**config.mk**
```make
export PLATFORM = ihp-sg13g2
export DESIGN_NAME = soc_ctrl_rst_seq
export DESIGN_NICKNAME = d
export VERILOG_FILES = /design/src/rtl/soc_ctrl_rst_seq.sv
export SDC_FILE = /design/constraint.sdc
export NUM_CORES = 1
export LEC_CHECK = 0
export BUFFER_PORTS_ARGS = -buffer_cell sg13g2_buf_2
export CORE_AREA = 20 20 83 86
export DETAILED_ROUTE_END_ITERATION = 8
export DIE_AREA = 0 0 103 106
export PLACE_DENSITY = 0.47
export SLEW_MARGIN = 10
export SYNTH_ARGS = -nofsm -noshare
export SYNTH_HDL_FRONTEND = slang
export SYNTH_SLANG_ARGS = --single-unit
```
**constraint.sdc**
```tcl
create_clock -name ref_clk_i -period 0.9 [get_ports ref_clk_i]
set_input_delay 0.18 -clock ref_clk_i [delete_from_list [all_inputs] [get_ports ref_clk_i]]
set_output_delay 0.18 -clock ref_clk_i [all_outputs]
set_load 0.1 [all_outputs]
```
**src/rtl/soc_ctrl_rst_seq.sv**
```systemverilog
// Per-domain reset / clock-enable sequencer for the delay generator.
// Gates the clock, pulses reset, settles, then ungates; reports busy/done.
module soc_ctrl_rst_seq #(
   parameter int GATE_CYCLES   = 4,
   parameter int RST_CYCLES    = 16,
   parameter int SETTLE_CYCLES = 4
) (
   input  logic ref_clk_i,
   input  logic glb_arst_ni,
   input  logic rst_req_i,
   input  logic clk_en_req_i,
   output logic arst_no,
   output logic clk_en_o,
   output logic busy_o,
   output logic done_o
);

   localparam int MAX_GR  = (GATE_CYCLES > RST_CYCLES) ? GATE_CYCLES : RST_CYCLES;
   localparam int MAX_ALL = (MAX_GR > SETTLE_CYCLES) ? MAX_GR : SETTLE_CYCLES;
   localparam int CNT_W   = (MAX_ALL < 1) ? 1 : $clog2(MAX_ALL + 1);

   localparam logic [CNT_W-1:0] GATE_LD   = CNT_W'(GATE_CYCLES - 1);
   localparam logic [CNT_W-1:0] RST_LD    = CNT_W'(RST_CYCLES - 1);
   localparam logic [CNT_W-1:0] SETTLE_LD = CNT_W'(SETTLE_CYCLES - 1);

   typedef enum logic [1:0] {
      IDLE,
      GATE,
      HOLD,
      SETTLE
   } state_e;

   state_e           state_q, state_d;
   logic [CNT_W-1:0] cnt_q, cnt_d;
   logic             pend_q, pend_d;
   logic             arst_d, clk_en_d, busy_d, done_d;
   logic             cnt_last;
   logic             req_any;

   assign cnt_last = (cnt_q == '0);
   assign req_any  = pend_q | rst_req_i;

   always_comb begin
      state_d = state_q;
      cnt_d   = cnt_q - 1'b1;
      pend_d  = pend_q;
      done_d  = 1'b0;
      unique case (state_q)
         IDLE: begin
            pend_d = 1'b0;
            cnt_d  = cnt_q;
            if (rst_req_i) begin
               state_d = GATE;
               cnt_d   = GATE_LD;
            end
         end
         GATE: begin
            pend_d = req_any;
            if (cnt_last) begin
               state_d = HOLD;
               cnt_d   = RST_LD;
            end
         end
         HOLD: begin
            pend_d = req_any;
            if (cnt_last) begin
               state_d = SETTLE;
               cnt_d   = SETTLE_LD;
            end
         end
         SETTLE: begin
            pend_d = req_any;
            if (cnt_last) begin
               // a request on the exit edge itself still earns one more pass
               done_d  = 1'b1;
               pend_d  = 1'b0;
               cnt_d   = GATE_LD;
               state_d = req_any ? GATE : IDLE;
            end
         end
         default: begin
            state_d = IDLE;
            cnt_d   = cnt_q;
         end
      endcase
      arst_d   = (state_d != HOLD);
      busy_d   = (state_d != IDLE);
      clk_en_d = (state_d == IDLE) & clk_en_req_i;
   end

   always_ff @(posedge ref_clk_i or negedge glb_arst_ni) begin
      if (!glb_arst_ni) begin
         state_q  <= HOLD;
         cnt_q    <= RST_LD;
         pend_q   <= 1'b0;
         arst_no  <= 1'b0;
         clk_en_o <= 1'b0;
         busy_o   <= 1'b1;
         done_o   <= 1'b0;
      end else begin
         state_q  <= state_d;
         cnt_q    <= cnt_d;
         pend_q   <= pend_d;
         arst_no  <= arst_d;
         clk_en_o <= clk_en_d;
         busy_o   <= busy_d;
         done_o   <= done_d;
      end
   end

endmodule

```
==> impl_metrics.env, run 1 <==
export IMPL_clkLatencyLatePin_ps=170
export IMPL_setup_ws_ps=33.1
export IMPL_metal2_length_um=757
export IMPL_grt_pass1_vias=449
export IMPL_p_int_w=0.000754
export IMPL_drt_iter0_markers=12
export IMPL_seqPwrFrac=0.787
export IMPL_hold_ws_ps=176
export IMPL_tightest_slew_ps=215
export IMPL_finalMaxSlewViolations=0
export IMPL_netlist_instances=57
export IMPL_wl_metal4_um=9
export IMPL_port_buffers=7
export IMPL_num_fill_cells=255
export IMPL_outcome="complete, no violations"
export IMPL_post_drt_via_cell_ratio=5.61
export IMPL_die_w_um=103
export IMPL_cts_inserted_buffers=3
export IMPL_dp_slack_ps=54.2
export IMPL_synthTopCellsByArea="dfrbpq_1 (57%), o21ai_1 (6.2%), nor2_1 (4.2%), mux2_1 (3.5%), nand2b_1 (3.5%)"
export IMPL_r2r_start="cnt_q[4]"
export IMPL_yosysMostFrequentCell="dfrbpq_1"
export IMPL_combinationalPowerShare=0.019
export IMPL_start_util=0.273
export IMPL_yosysTopAreaCell="dfrbpq_1"
export IMPL_finalNetCount=82
export IMPL_drv_fanout=0
export IMPL_nWellTaps=0
export IMPL_ir_drop_v=0.00404
export IMPL_clock_fmax_mhz=1150
export IMPL_dpl_instance_area_mm2=0.00111
export IMPL_synth_top_area_share=0.571
export IMPL_core_area_mm2=0.00377
export IMPL_yosysUniqueCellTypes=17
export IMPL_syn_to_final_growth_pct=14.5
export IMPL_metal2_usage=0.0414
export IMPL_synth_commonest_cells="dfrbpq_1 (12), o21ai_1 (7), nor2_1 (6)"
export IMPL_cts_tree="built"
export IMPL_powerDensity_mw_per_mm2=737
export IMPL_criticalPathCategory="reg -> reg"
export IMPL_num_rows=16
export IMPL_gp_congestion=0.473
export IMPL_ys_ff_latch=12
export IMPL_clkTransAtPathRegs_ps=70
export IMPL_totalWireLength_mm=1.59
export IMPL_syn_avg_cell_area_um2=18.0
export IMPL_drv_cap=0
export IMPL_grt_pass1_wl_mm=2.53
export IMPL_vias=426
export IMPL_cts_htree_levels=1
export IMPL_synth_area_mm2=0.00103
export IMPL_required_ps=950
export IMPL_hpwlAfterDp_mm=1.18
export IMPL_relSlewSlack=0.914
export IMPL_cts_sinks=12
export IMPL_hold_viol_final=0
export IMPL_grt_most_used_layer="Metal3"
export IMPL_antennaDiodeCount=0
export IMPL_yosys_most_used_dff="dfrbpq_1"
export IMPL_hp_start="clk_en_req_i"
export IMPL_p_leak_nw=168
export IMPL_crit_path_max_fanout=4
export IMPL_fin_skew_ps=12.6
export IMPL_setup_worst_path_start="cnt_q[4]"
export IMPL_wl_metal3_um=822
export IMPL_antenna_found_initial=0
export IMPL_drc=0
export IMPL_fin_crit_sh=0.963
export IMPL_arrival_ps=910
export IMPL_post_route_min_period_ps=867
export IMPL_io_pins=8
export IMPL_fin_cells=76
export IMPL_cp_end_kind="flip-flop"
export IMPL_ant_nets=0
export IMPL_critPathLaunchType="flip-flop"
export IMPL_drive_above_1_share=0.250
export IMPL_gr_usage_metal4=0
export IMPL_dr_pass1_iters=3
export IMPL_p_sw_frac=0.130
export IMPL_synth_fp_nets=61
export IMPL_fin_area_mm2=0.00118
export IMPL_power_w=0.000867
export IMPL_chipHeight_um=106
export IMPL_p_sw_w=0.000113
export IMPL_grt_max_degree=8
export IMPL_clk_path_buf_depth=2
export IMPL_metal3_usage=0.0441
export IMPL_clockPowerShare=0.195
export IMPL_place_inst=69
export IMPL_rsz0062_at_grt="yes"
export IMPL_wl_per_cell_um=20.9
export IMPL_overflow=0
export IMPL_yosysSeqAreaShare=0.571
export IMPL_ys_warn_count=1
export IMPL_setup_violations=0
export IMPL_grt_usage=0.0216
export IMPL_die_area_mm2=0.0109
export IMPL_min_path_type="in -> reg"
export IMPL_clock_root_buffer="buf_2"
-- metal layers --
| metal | share of wire | vias to the layer above |
|---|---|---|
| Metal1 | - | 239 |
| Metal2 | 0.48 | 185 |
| Metal3 | 0.52 | 2 |
| Metal4 | 0.0057 | 0 |
| Metal5 | 0 | - |
-- cells by family after synthesis --
kind of cell	count (synthesis)	share of synthesized area
and+or+nand+nor	25	0.222
buffers and inverters	5	0.0441
DFF	12	0.571
AOI/OAI and AO/OA	13	0.127
muxes	2	0.0353
-- cell usage in the layout, fill, tap and decap left out --
cell type,Yosys,layout
buf_2,0,11
buf_1,0,9
dfrbpq_1,12,8
o21ai_1,7,7
nor2_1,6,6
inv_1,4,4
nand2_1,4,4
nand2b_1,4,4
dfrbpq_2,0,4
nand3_1,3,3
a21oi_1,3,3
nor3_2,2,2
nor2b_1,2,2
mux2_1,2,2
nor3_1,2,2
a21o_1,2,2
nand3b_1,1,1
a21oi_2,1,1
nor2_2,1,1
-- cell type report --
| class | instances | area [µm²] | area share |
|---|---|---|---|
| clock buffer | 3 | 27.2 | 0.0231 |
| inverter | 4 | 21.8 | 0.0185 |
| multi-input combinational | 40 | 396 | 0.336 |
| sequential | 12 | 595 | 0.505 |
| timing repair buffer | 17 | 138 | 0.117 |
-- path summary, 6_finish.rpt --
kind                              end  cells after the start  slack [ps]
min reg2reg                  cnt_q[1]                      1         320
min                          clk_en_o                      3         180
max                        state_q[0]                      4          30
max in group asynchronous      pend_q                      2         470
min in group asynchronous    cnt_q[0]                      1         240
max reg2reg                state_q[0]                      4          30
-- what timing repair did --
item / 4_1_cts / 5_1_grt
hold buffers: 0 / 0
gates resized for setup: 0 / 4
setup buffers: 0 / 4
setup endpoints to repair: 0 / 3
-- flip-flops by register name, summed over array words and instances (netlist names) --
register,flops
cnt_q,5
state_q,2
arst_no,1
busy_o,1
clk_en_o,1
done_o,1
pend_q,1
-- power groups by stage --
stage          sequential [W]  clock [W]  combinational, W
2_1_floorplan        0.000689          0        0.00000141
6_report             0.000682   0.000169         0.0000162
4_1_cts              0.000677   0.000178         0.0000165
3_3_place_gp         0.000688          0         0.0000166
5_1_grt              0.000681   0.000192         0.0000179
3_5_place_dp         0.000688          0         0.0000165
-- critical path: stages (launching register included) --
cell	delay (ps)
dfrbpq_2	210
nand3b_1	180
nor2_2	140
mux2_1	130
mux2_1	90
-- metrics by stage --
step	utilization	TNS, ps
2_1_floorplan	-	0
3_3_place_gp	0.295	0
3_5_place_dp	0.295	0
4_1_cts	0.302	0
5_1_grt	0.312	-30.1
6_report	0.312	0
No activity file was read; power rests on OpenSTA's default activity.
==> inputs of run 2 (changes only) <==
==> constraint.sdc (replaced) <==
create_clock -name ref_clk_i -period 0.9 [get_ports ref_clk_i]
set_input_delay 0.045 -clock ref_clk_i [delete_from_list [all_inputs] [get_ports ref_clk_i]]
set_output_delay 0.045 -clock ref_clk_i [all_outputs]
set_load 0.1 [all_outputs]
==> impl_metrics.env, run 2 (synthesized netlist as in run 1, its figures left out) <==
export IMPL_hold_depth=3
export IMPL_relSlewSlack=0.914
export IMPL_final_common_cell="buf_2"
export IMPL_combinationalPowerShare=0.018
export IMPL_seq_area_um2=595
export IMPL_post_drt_via_cell_ratio=5.75
export IMPL_place_inst=69
export IMPL_min_path_type="in -> reg"
export IMPL_p_sw_w=0.000120
export IMPL_criticalPathCategory="reg -> reg"
export IMPL_arrival_ps=910
export IMPL_p_int_w=0.000753
export IMPL_crit_family="simple AND/OR/NAND/NOR gates"
export IMPL_slowest_stage="dfrbpq_2"
export IMPL_slowest_delay_ps=210
export IMPL_setup_worst_path_start="cnt_q[4]"
export IMPL_grt_max_degree=9
export IMPL_crit_top_cell="mux2_1"
export IMPL_finalMaxSlewViolations=0
export IMPL_cts_htree_levels=1
export IMPL_start_util=0.273
export IMPL_fin_crit_sh=0.951
export IMPL_gp_congestion=0.473
export IMPL_drive_above_1_share=0.240
export IMPL_fin_cells=75
export IMPL_reg2regPathDepth=4
export IMPL_gr_usage_metal4=0
export IMPL_metal2_usage=0.0455
export IMPL_worstSetupPathDepth=4
export IMPL_nWellTaps=0
export IMPL_hold_ws_ps=33.3
export IMPL_vias=431
export IMPL_critical_path_buf_inv_count=0
export IMPL_hold_viol_final=0
export IMPL_fin_skew_ps=8.96
export IMPL_top_regs="cnt_q (5), state_q (2)"
export IMPL_p_sw_frac=0.137
export IMPL_drt_iter0_markers=31
export IMPL_io_pins=8
export IMPL_cts_inserted_buffers=3
export IMPL_metal3_usage=0.0425
export IMPL_chipHeight_um=106
export IMPL_die_w_um=103
export IMPL_num_fill_cells=258
export IMPL_wl_per_cell_um=20.8
export IMPL_largest_reg_flops=5
export IMPL_rsz0062_at_grt="yes"
export IMPL_clock_root_buffer="buf_2"
export IMPL_num_rows=16
export IMPL_grt_most_used_layer="Metal2"
export IMPL_clkTransAtPathRegs_ps=70
export IMPL_antennaDiodeCount=0
export IMPL_path_cells="nand3b_1, nor2_2, mux2_1, mux2_1"
export IMPL_drv_cap=0
export IMPL_cp_end_kind="flip-flop"
export IMPL_setup_tns_ps=0
export IMPL_outcome="complete, no violations"
export IMPL_critPathLaunchType="flip-flop"
export IMPL_cts_hold_fix_buffers=0
export IMPL_totalWireLength_mm=1.56
export IMPL_ir_drop_v=0.00287
export IMPL_cts_tree="built"
export IMPL_tightest_slew_ps=217
export IMPL_overflow=0
export IMPL_final_cell_mix="buf_2 (10), buf_1 (9), dfrbpq_1 (8)"
export IMPL_powerDensity_mw_per_mm2=747
export IMPL_die_area_mm2=0.0109
export IMPL_grt_usage=0.0220
export IMPL_clock_fmax_mhz=1170
export IMPL_core_area_mm2=0.00377
export IMPL_grt_pass1_vias=445
export IMPL_syn_to_final_growth_pct=13.6
export IMPL_port_buffers=7
export IMPL_finalNetCount=81
export IMPL_antenna_found_initial=0
export IMPL_clk_path_buf_depth=2
export IMPL_drc=0
export IMPL_post_route_min_period_ps=856
export IMPL_multi_input_area_um2=396
export IMPL_setup_violations=0
export IMPL_finalCoreUtilization=0.310
export IMPL_clkLatencyLatePin_ps=170
export IMPL_hpwlAfterDp_mm=1.16
export IMPL_dr_pass1_iters=4
export IMPL_cts_sinks=12
export IMPL_required_ps=950
export IMPL_grt_pass1_wl_mm=2.53
export IMPL_seqPwrFrac=0.781
export IMPL_hp_start="clk_en_req_i"
export IMPL_regMostFlops="cnt_q"
export IMPL_setup_ws_ps=43.9
export IMPL_ant_nets=0
export IMPL_r2r_start="cnt_q[4]"
export IMPL_p_leak_nw=167
export IMPL_crit_path_max_fanout=4
export IMPL_dp_slack_ps=49.2
export IMPL_clockPowerShare=0.201
export IMPL_drv_fanout=0
==> run 2: worst reg2reg max path, delay by kind of cell, from the launching register on <==
kind,cells,stage delay (ps)
simple gates,2,310
flops,1,210
mux,2,210
==> run 2: layer usage <==
layer / part of all wire / routed length, µm / vias to the layer above
Metal5: 0 / 0 / -
Metal3: 0.51 / 793 / 4
Metal2: 0.48 / 744 / 190
Metal1: - / - / 237
Metal4: 0.015 / 24 / 0
==> run 2: worst paths after layout <==
kind,slack [ps],endpoint
worst max-delay path,40,state_q[0]
worst min-delay path,30,clk_en_o
worst max register to register,40,state_q[0]
worst min register to register,290,cnt_q[4]
max in group asynchronous,550,done_o
min in group asynchronous,130,cnt_q[0]
==> run 2: power by group through the flow <==
stage	clock [W]	combinational (W)	sequential, W
4_1_cts	0.000179	0.0000161	0.000677
6_report	0.000176	0.0000159	0.000682
3_3_place_gp	0	0.0000160	0.000688
3_5_place_dp	0	0.0000160	0.000688
5_1_grt	0.000206	0.0000175	0.000679
2_1_floorplan	0	0.00000141	0.000689
==> run 2: repair_timing <==
item,CTS,global route
setup buffers,0,3
gates resized for setup,0,4
endpoints found under the setup margin,0,3
==> run 2: cell type report <==
type                    count  area share
flip-flops and latches     12       0.509
multi-input cells          40       0.339
repair buffers             16       0.110
clock buffers               3      0.0233
inverters                   4      0.0186
==> run 2: metrics by stage <==
step / instance area, µm² / total power (W)
after floorplan: 1030 / 0.000690
after global placement: 1110 / 0.000704
after detailed placement: 1110 / 0.000704
after CTS: 1140 / 0.000872
after global routing: 1170 / 0.000902
final: 1170 / 0.000873
==> inputs of run 3 (changes only) <==
--- a/config.mk
+++ b/config.mk
@@ -5,11 +5,12 @@
 export SDC_FILE = /design/constraint.sdc
 export NUM_CORES = 1
 export LEC_CHECK = 0
-export BUFFER_PORTS_ARGS = -buffer_cell sg13g2_buf_2
 export CORE_AREA = 20 20 83 86
+export CTS_BUF_LIST = sg13g2_buf_8
 export DETAILED_ROUTE_END_ITERATION = 8
 export DIE_AREA = 0 0 103 106
-export PLACE_DENSITY = 0.47
+export DONT_BUFFER_PORTS = 1
+export PLACE_DENSITY = 0.45
 export SLEW_MARGIN = 10
 export SYNTH_ARGS = -nofsm -noshare
 export SYNTH_HDL_FRONTEND = slang
==> impl_metrics.env, run 3 (synthesized netlist as in run 1, its figures left out) <==
export IMPL_outcome="complete, no violations"
export IMPL_clock_root_buffer="buf_8"
export IMPL_final_common_cell="dfrbpq_1"
export IMPL_fin_crit_sh=0.920
export IMPL_nWellTaps=0
export IMPL_relSlewSlack=0.914
export IMPL_place_inst=64
export IMPL_cts_sinks=12
export IMPL_grt_pass1_wl_mm=2.46
export IMPL_wl_metal3_um=745
export IMPL_drive_above_1_share=0.159
export IMPL_hold_ws_ps=13.3
export IMPL_required_ps=900
export IMPL_antenna_found_initial=0
export IMPL_largest_reg_flops=5
export IMPL_finalCoreUtilization=0.309
export IMPL_cp_end_kind="flip-flop"
export IMPL_hold_viol_final=0
export IMPL_clkTransAtPathRegs_ps=30
export IMPL_crit_family="simple AND/OR/NAND/NOR gates"
export IMPL_top_regs="cnt_q (5), state_q (2)"
export IMPL_antennaDiodeCount=0
export IMPL_num_rows=16
export IMPL_wl_per_cell_um=21.5
export IMPL_clock_fmax_mhz=1210
export IMPL_cts_inserted_buffers=3
export IMPL_setup_violations=0
export IMPL_port_buffers=0
export IMPL_regMostFlops="cnt_q"
export IMPL_finalMaxSlewViolations=0
export IMPL_min_path_type="in -> async"
export IMPL_metal2_length_um=714
export IMPL_post_drt_via_cell_ratio=5.78
export IMPL_ant_nets=0
export IMPL_setup_tns_ps=0
export IMPL_clkLatencyLatePin_ps=130
export IMPL_ctsResizeCount=0
export IMPL_finalNetCount=75
export IMPL_path_cells="nand3b_1, nor3_2, a21oi_2, nor3_2"
export IMPL_wl_metal4_um=21
export IMPL_tightest_slew_ps=215
export IMPL_grt_max_degree=13
export IMPL_criticalPathCategory="reg -> reg"
export IMPL_overflow=0
export IMPL_grt_usage=0.0218
export IMPL_crit_top_cell="nor3_2"
export IMPL_gp_congestion=0.467
export IMPL_fin_cells=69
export IMPL_die_area_mm2=0.0109
export IMPL_drc=0
export IMPL_fin_skew_ps=2.74
export IMPL_cts_tree="built"
export IMPL_slowest_stage="dfrbpq_1"
export IMPL_ir_drop_v=0.00314
export IMPL_powerDensity_mw_per_mm2=910
export IMPL_slowest_delay_ps=200
export IMPL_post_route_min_period_ps=828
export IMPL_final_cell_mix="dfrbpq_1 (12), o21ai_1 (7), nor2_1 (6)"
export IMPL_core_area_mm2=0.00377
export IMPL_vias=399
export IMPL_start_util=0.273
export IMPL_dr_pass1_iters=4
export IMPL_rsz0062_at_grt="no"
export IMPL_drv_fanout=0
export IMPL_totalWireLength_mm=1.48
export IMPL_hpwlAfterDp_mm=1.08
export IMPL_critPathLaunchType="flip-flop"
export IMPL_arrival_ps=830
export IMPL_p_leak_nw=170
export IMPL_die_w_um=103
export IMPL_clk_path_buf_depth=2
export IMPL_crit_path_max_fanout=4
export IMPL_critical_path_buf_inv_count=0
export IMPL_syn_to_final_growth_pct=13.2
export IMPL_grt_pass1_vias=408
export IMPL_drv_cap=0
export IMPL_io_pins=8
export IMPL_cts_htree_levels=1
export IMPL_chipHeight_um=106
export IMPL_drt_iter0_markers=30
[run 3: worst reg2reg max path: stages, from the launching register on]
cell and delay [ps]:
dfrbpq_1 200, nand3b_1 170, nor3_2 170, a21oi_2 100, nor3_2 60
[run 3: repair_timing]
item                                    CTS  global route
setup buffers                             0             1
endpoints found under the hold margin     2             0
endpoints found under the setup margin    0             2
hold buffers                              1             0
[run 3: path summary, 6_finish.rpt]
path                               from       end  slack [ps]  cells after the start
max                            cnt_q[2]  clk_en_o          70                      4
min                         glb_arst_ni  cnt_q[0]          10                      0
max reg2reg                    cnt_q[2]  clk_en_o          70                      4
min reg2reg                    cnt_q[4]  cnt_q[4]         280                      2
max in group asynchronous   glb_arst_ni    busy_o         860                      0
min in group ref_clk_i     clk_en_req_i  clk_en_o          20                      2
[run 3: layout make-up]
class	count	area, µm²
clock buffer	3	70.8
inverter	4	21.8
fill	251	2610
timing repair buffer	10	88.9
multi-input combinational	40	396
sequential	12	588
[run 3: where the power goes]
part,internal (W),switching [W],total [W]
combinational,0.00000328,0.00000171,0.00000499
sequential,0.000684,0.00000000508,0.000684
clock,0.000246,0.000126,0.000371
total,0.000932,0.000127,0.00106
[run 3: per-stage QoR]
step | setup slack, ps | instance area (µm²) | total power, W
final | 71.6 | 1160 | 0.00106
after global routing | 1.57 | 1160 | 0.00109
after global placement | 84.2 | 1070 | 0.000690
after CTS | 56.2 | 1160 | 0.00107
after floorplan | 116 | 1030 | 0.000690
after detailed placement | 74.2 | 1070 | 0.000690
[run 3: metal layers]
metal / share of wire / track usage / vias up
Metal4: 0.014 / 0 / 0
Metal2: 0.48 / 0.0464 / 166
Metal3: 0.50 / 0.0411 / 4
Metal5: 0 / 0 / -
Metal1: - / - / 229
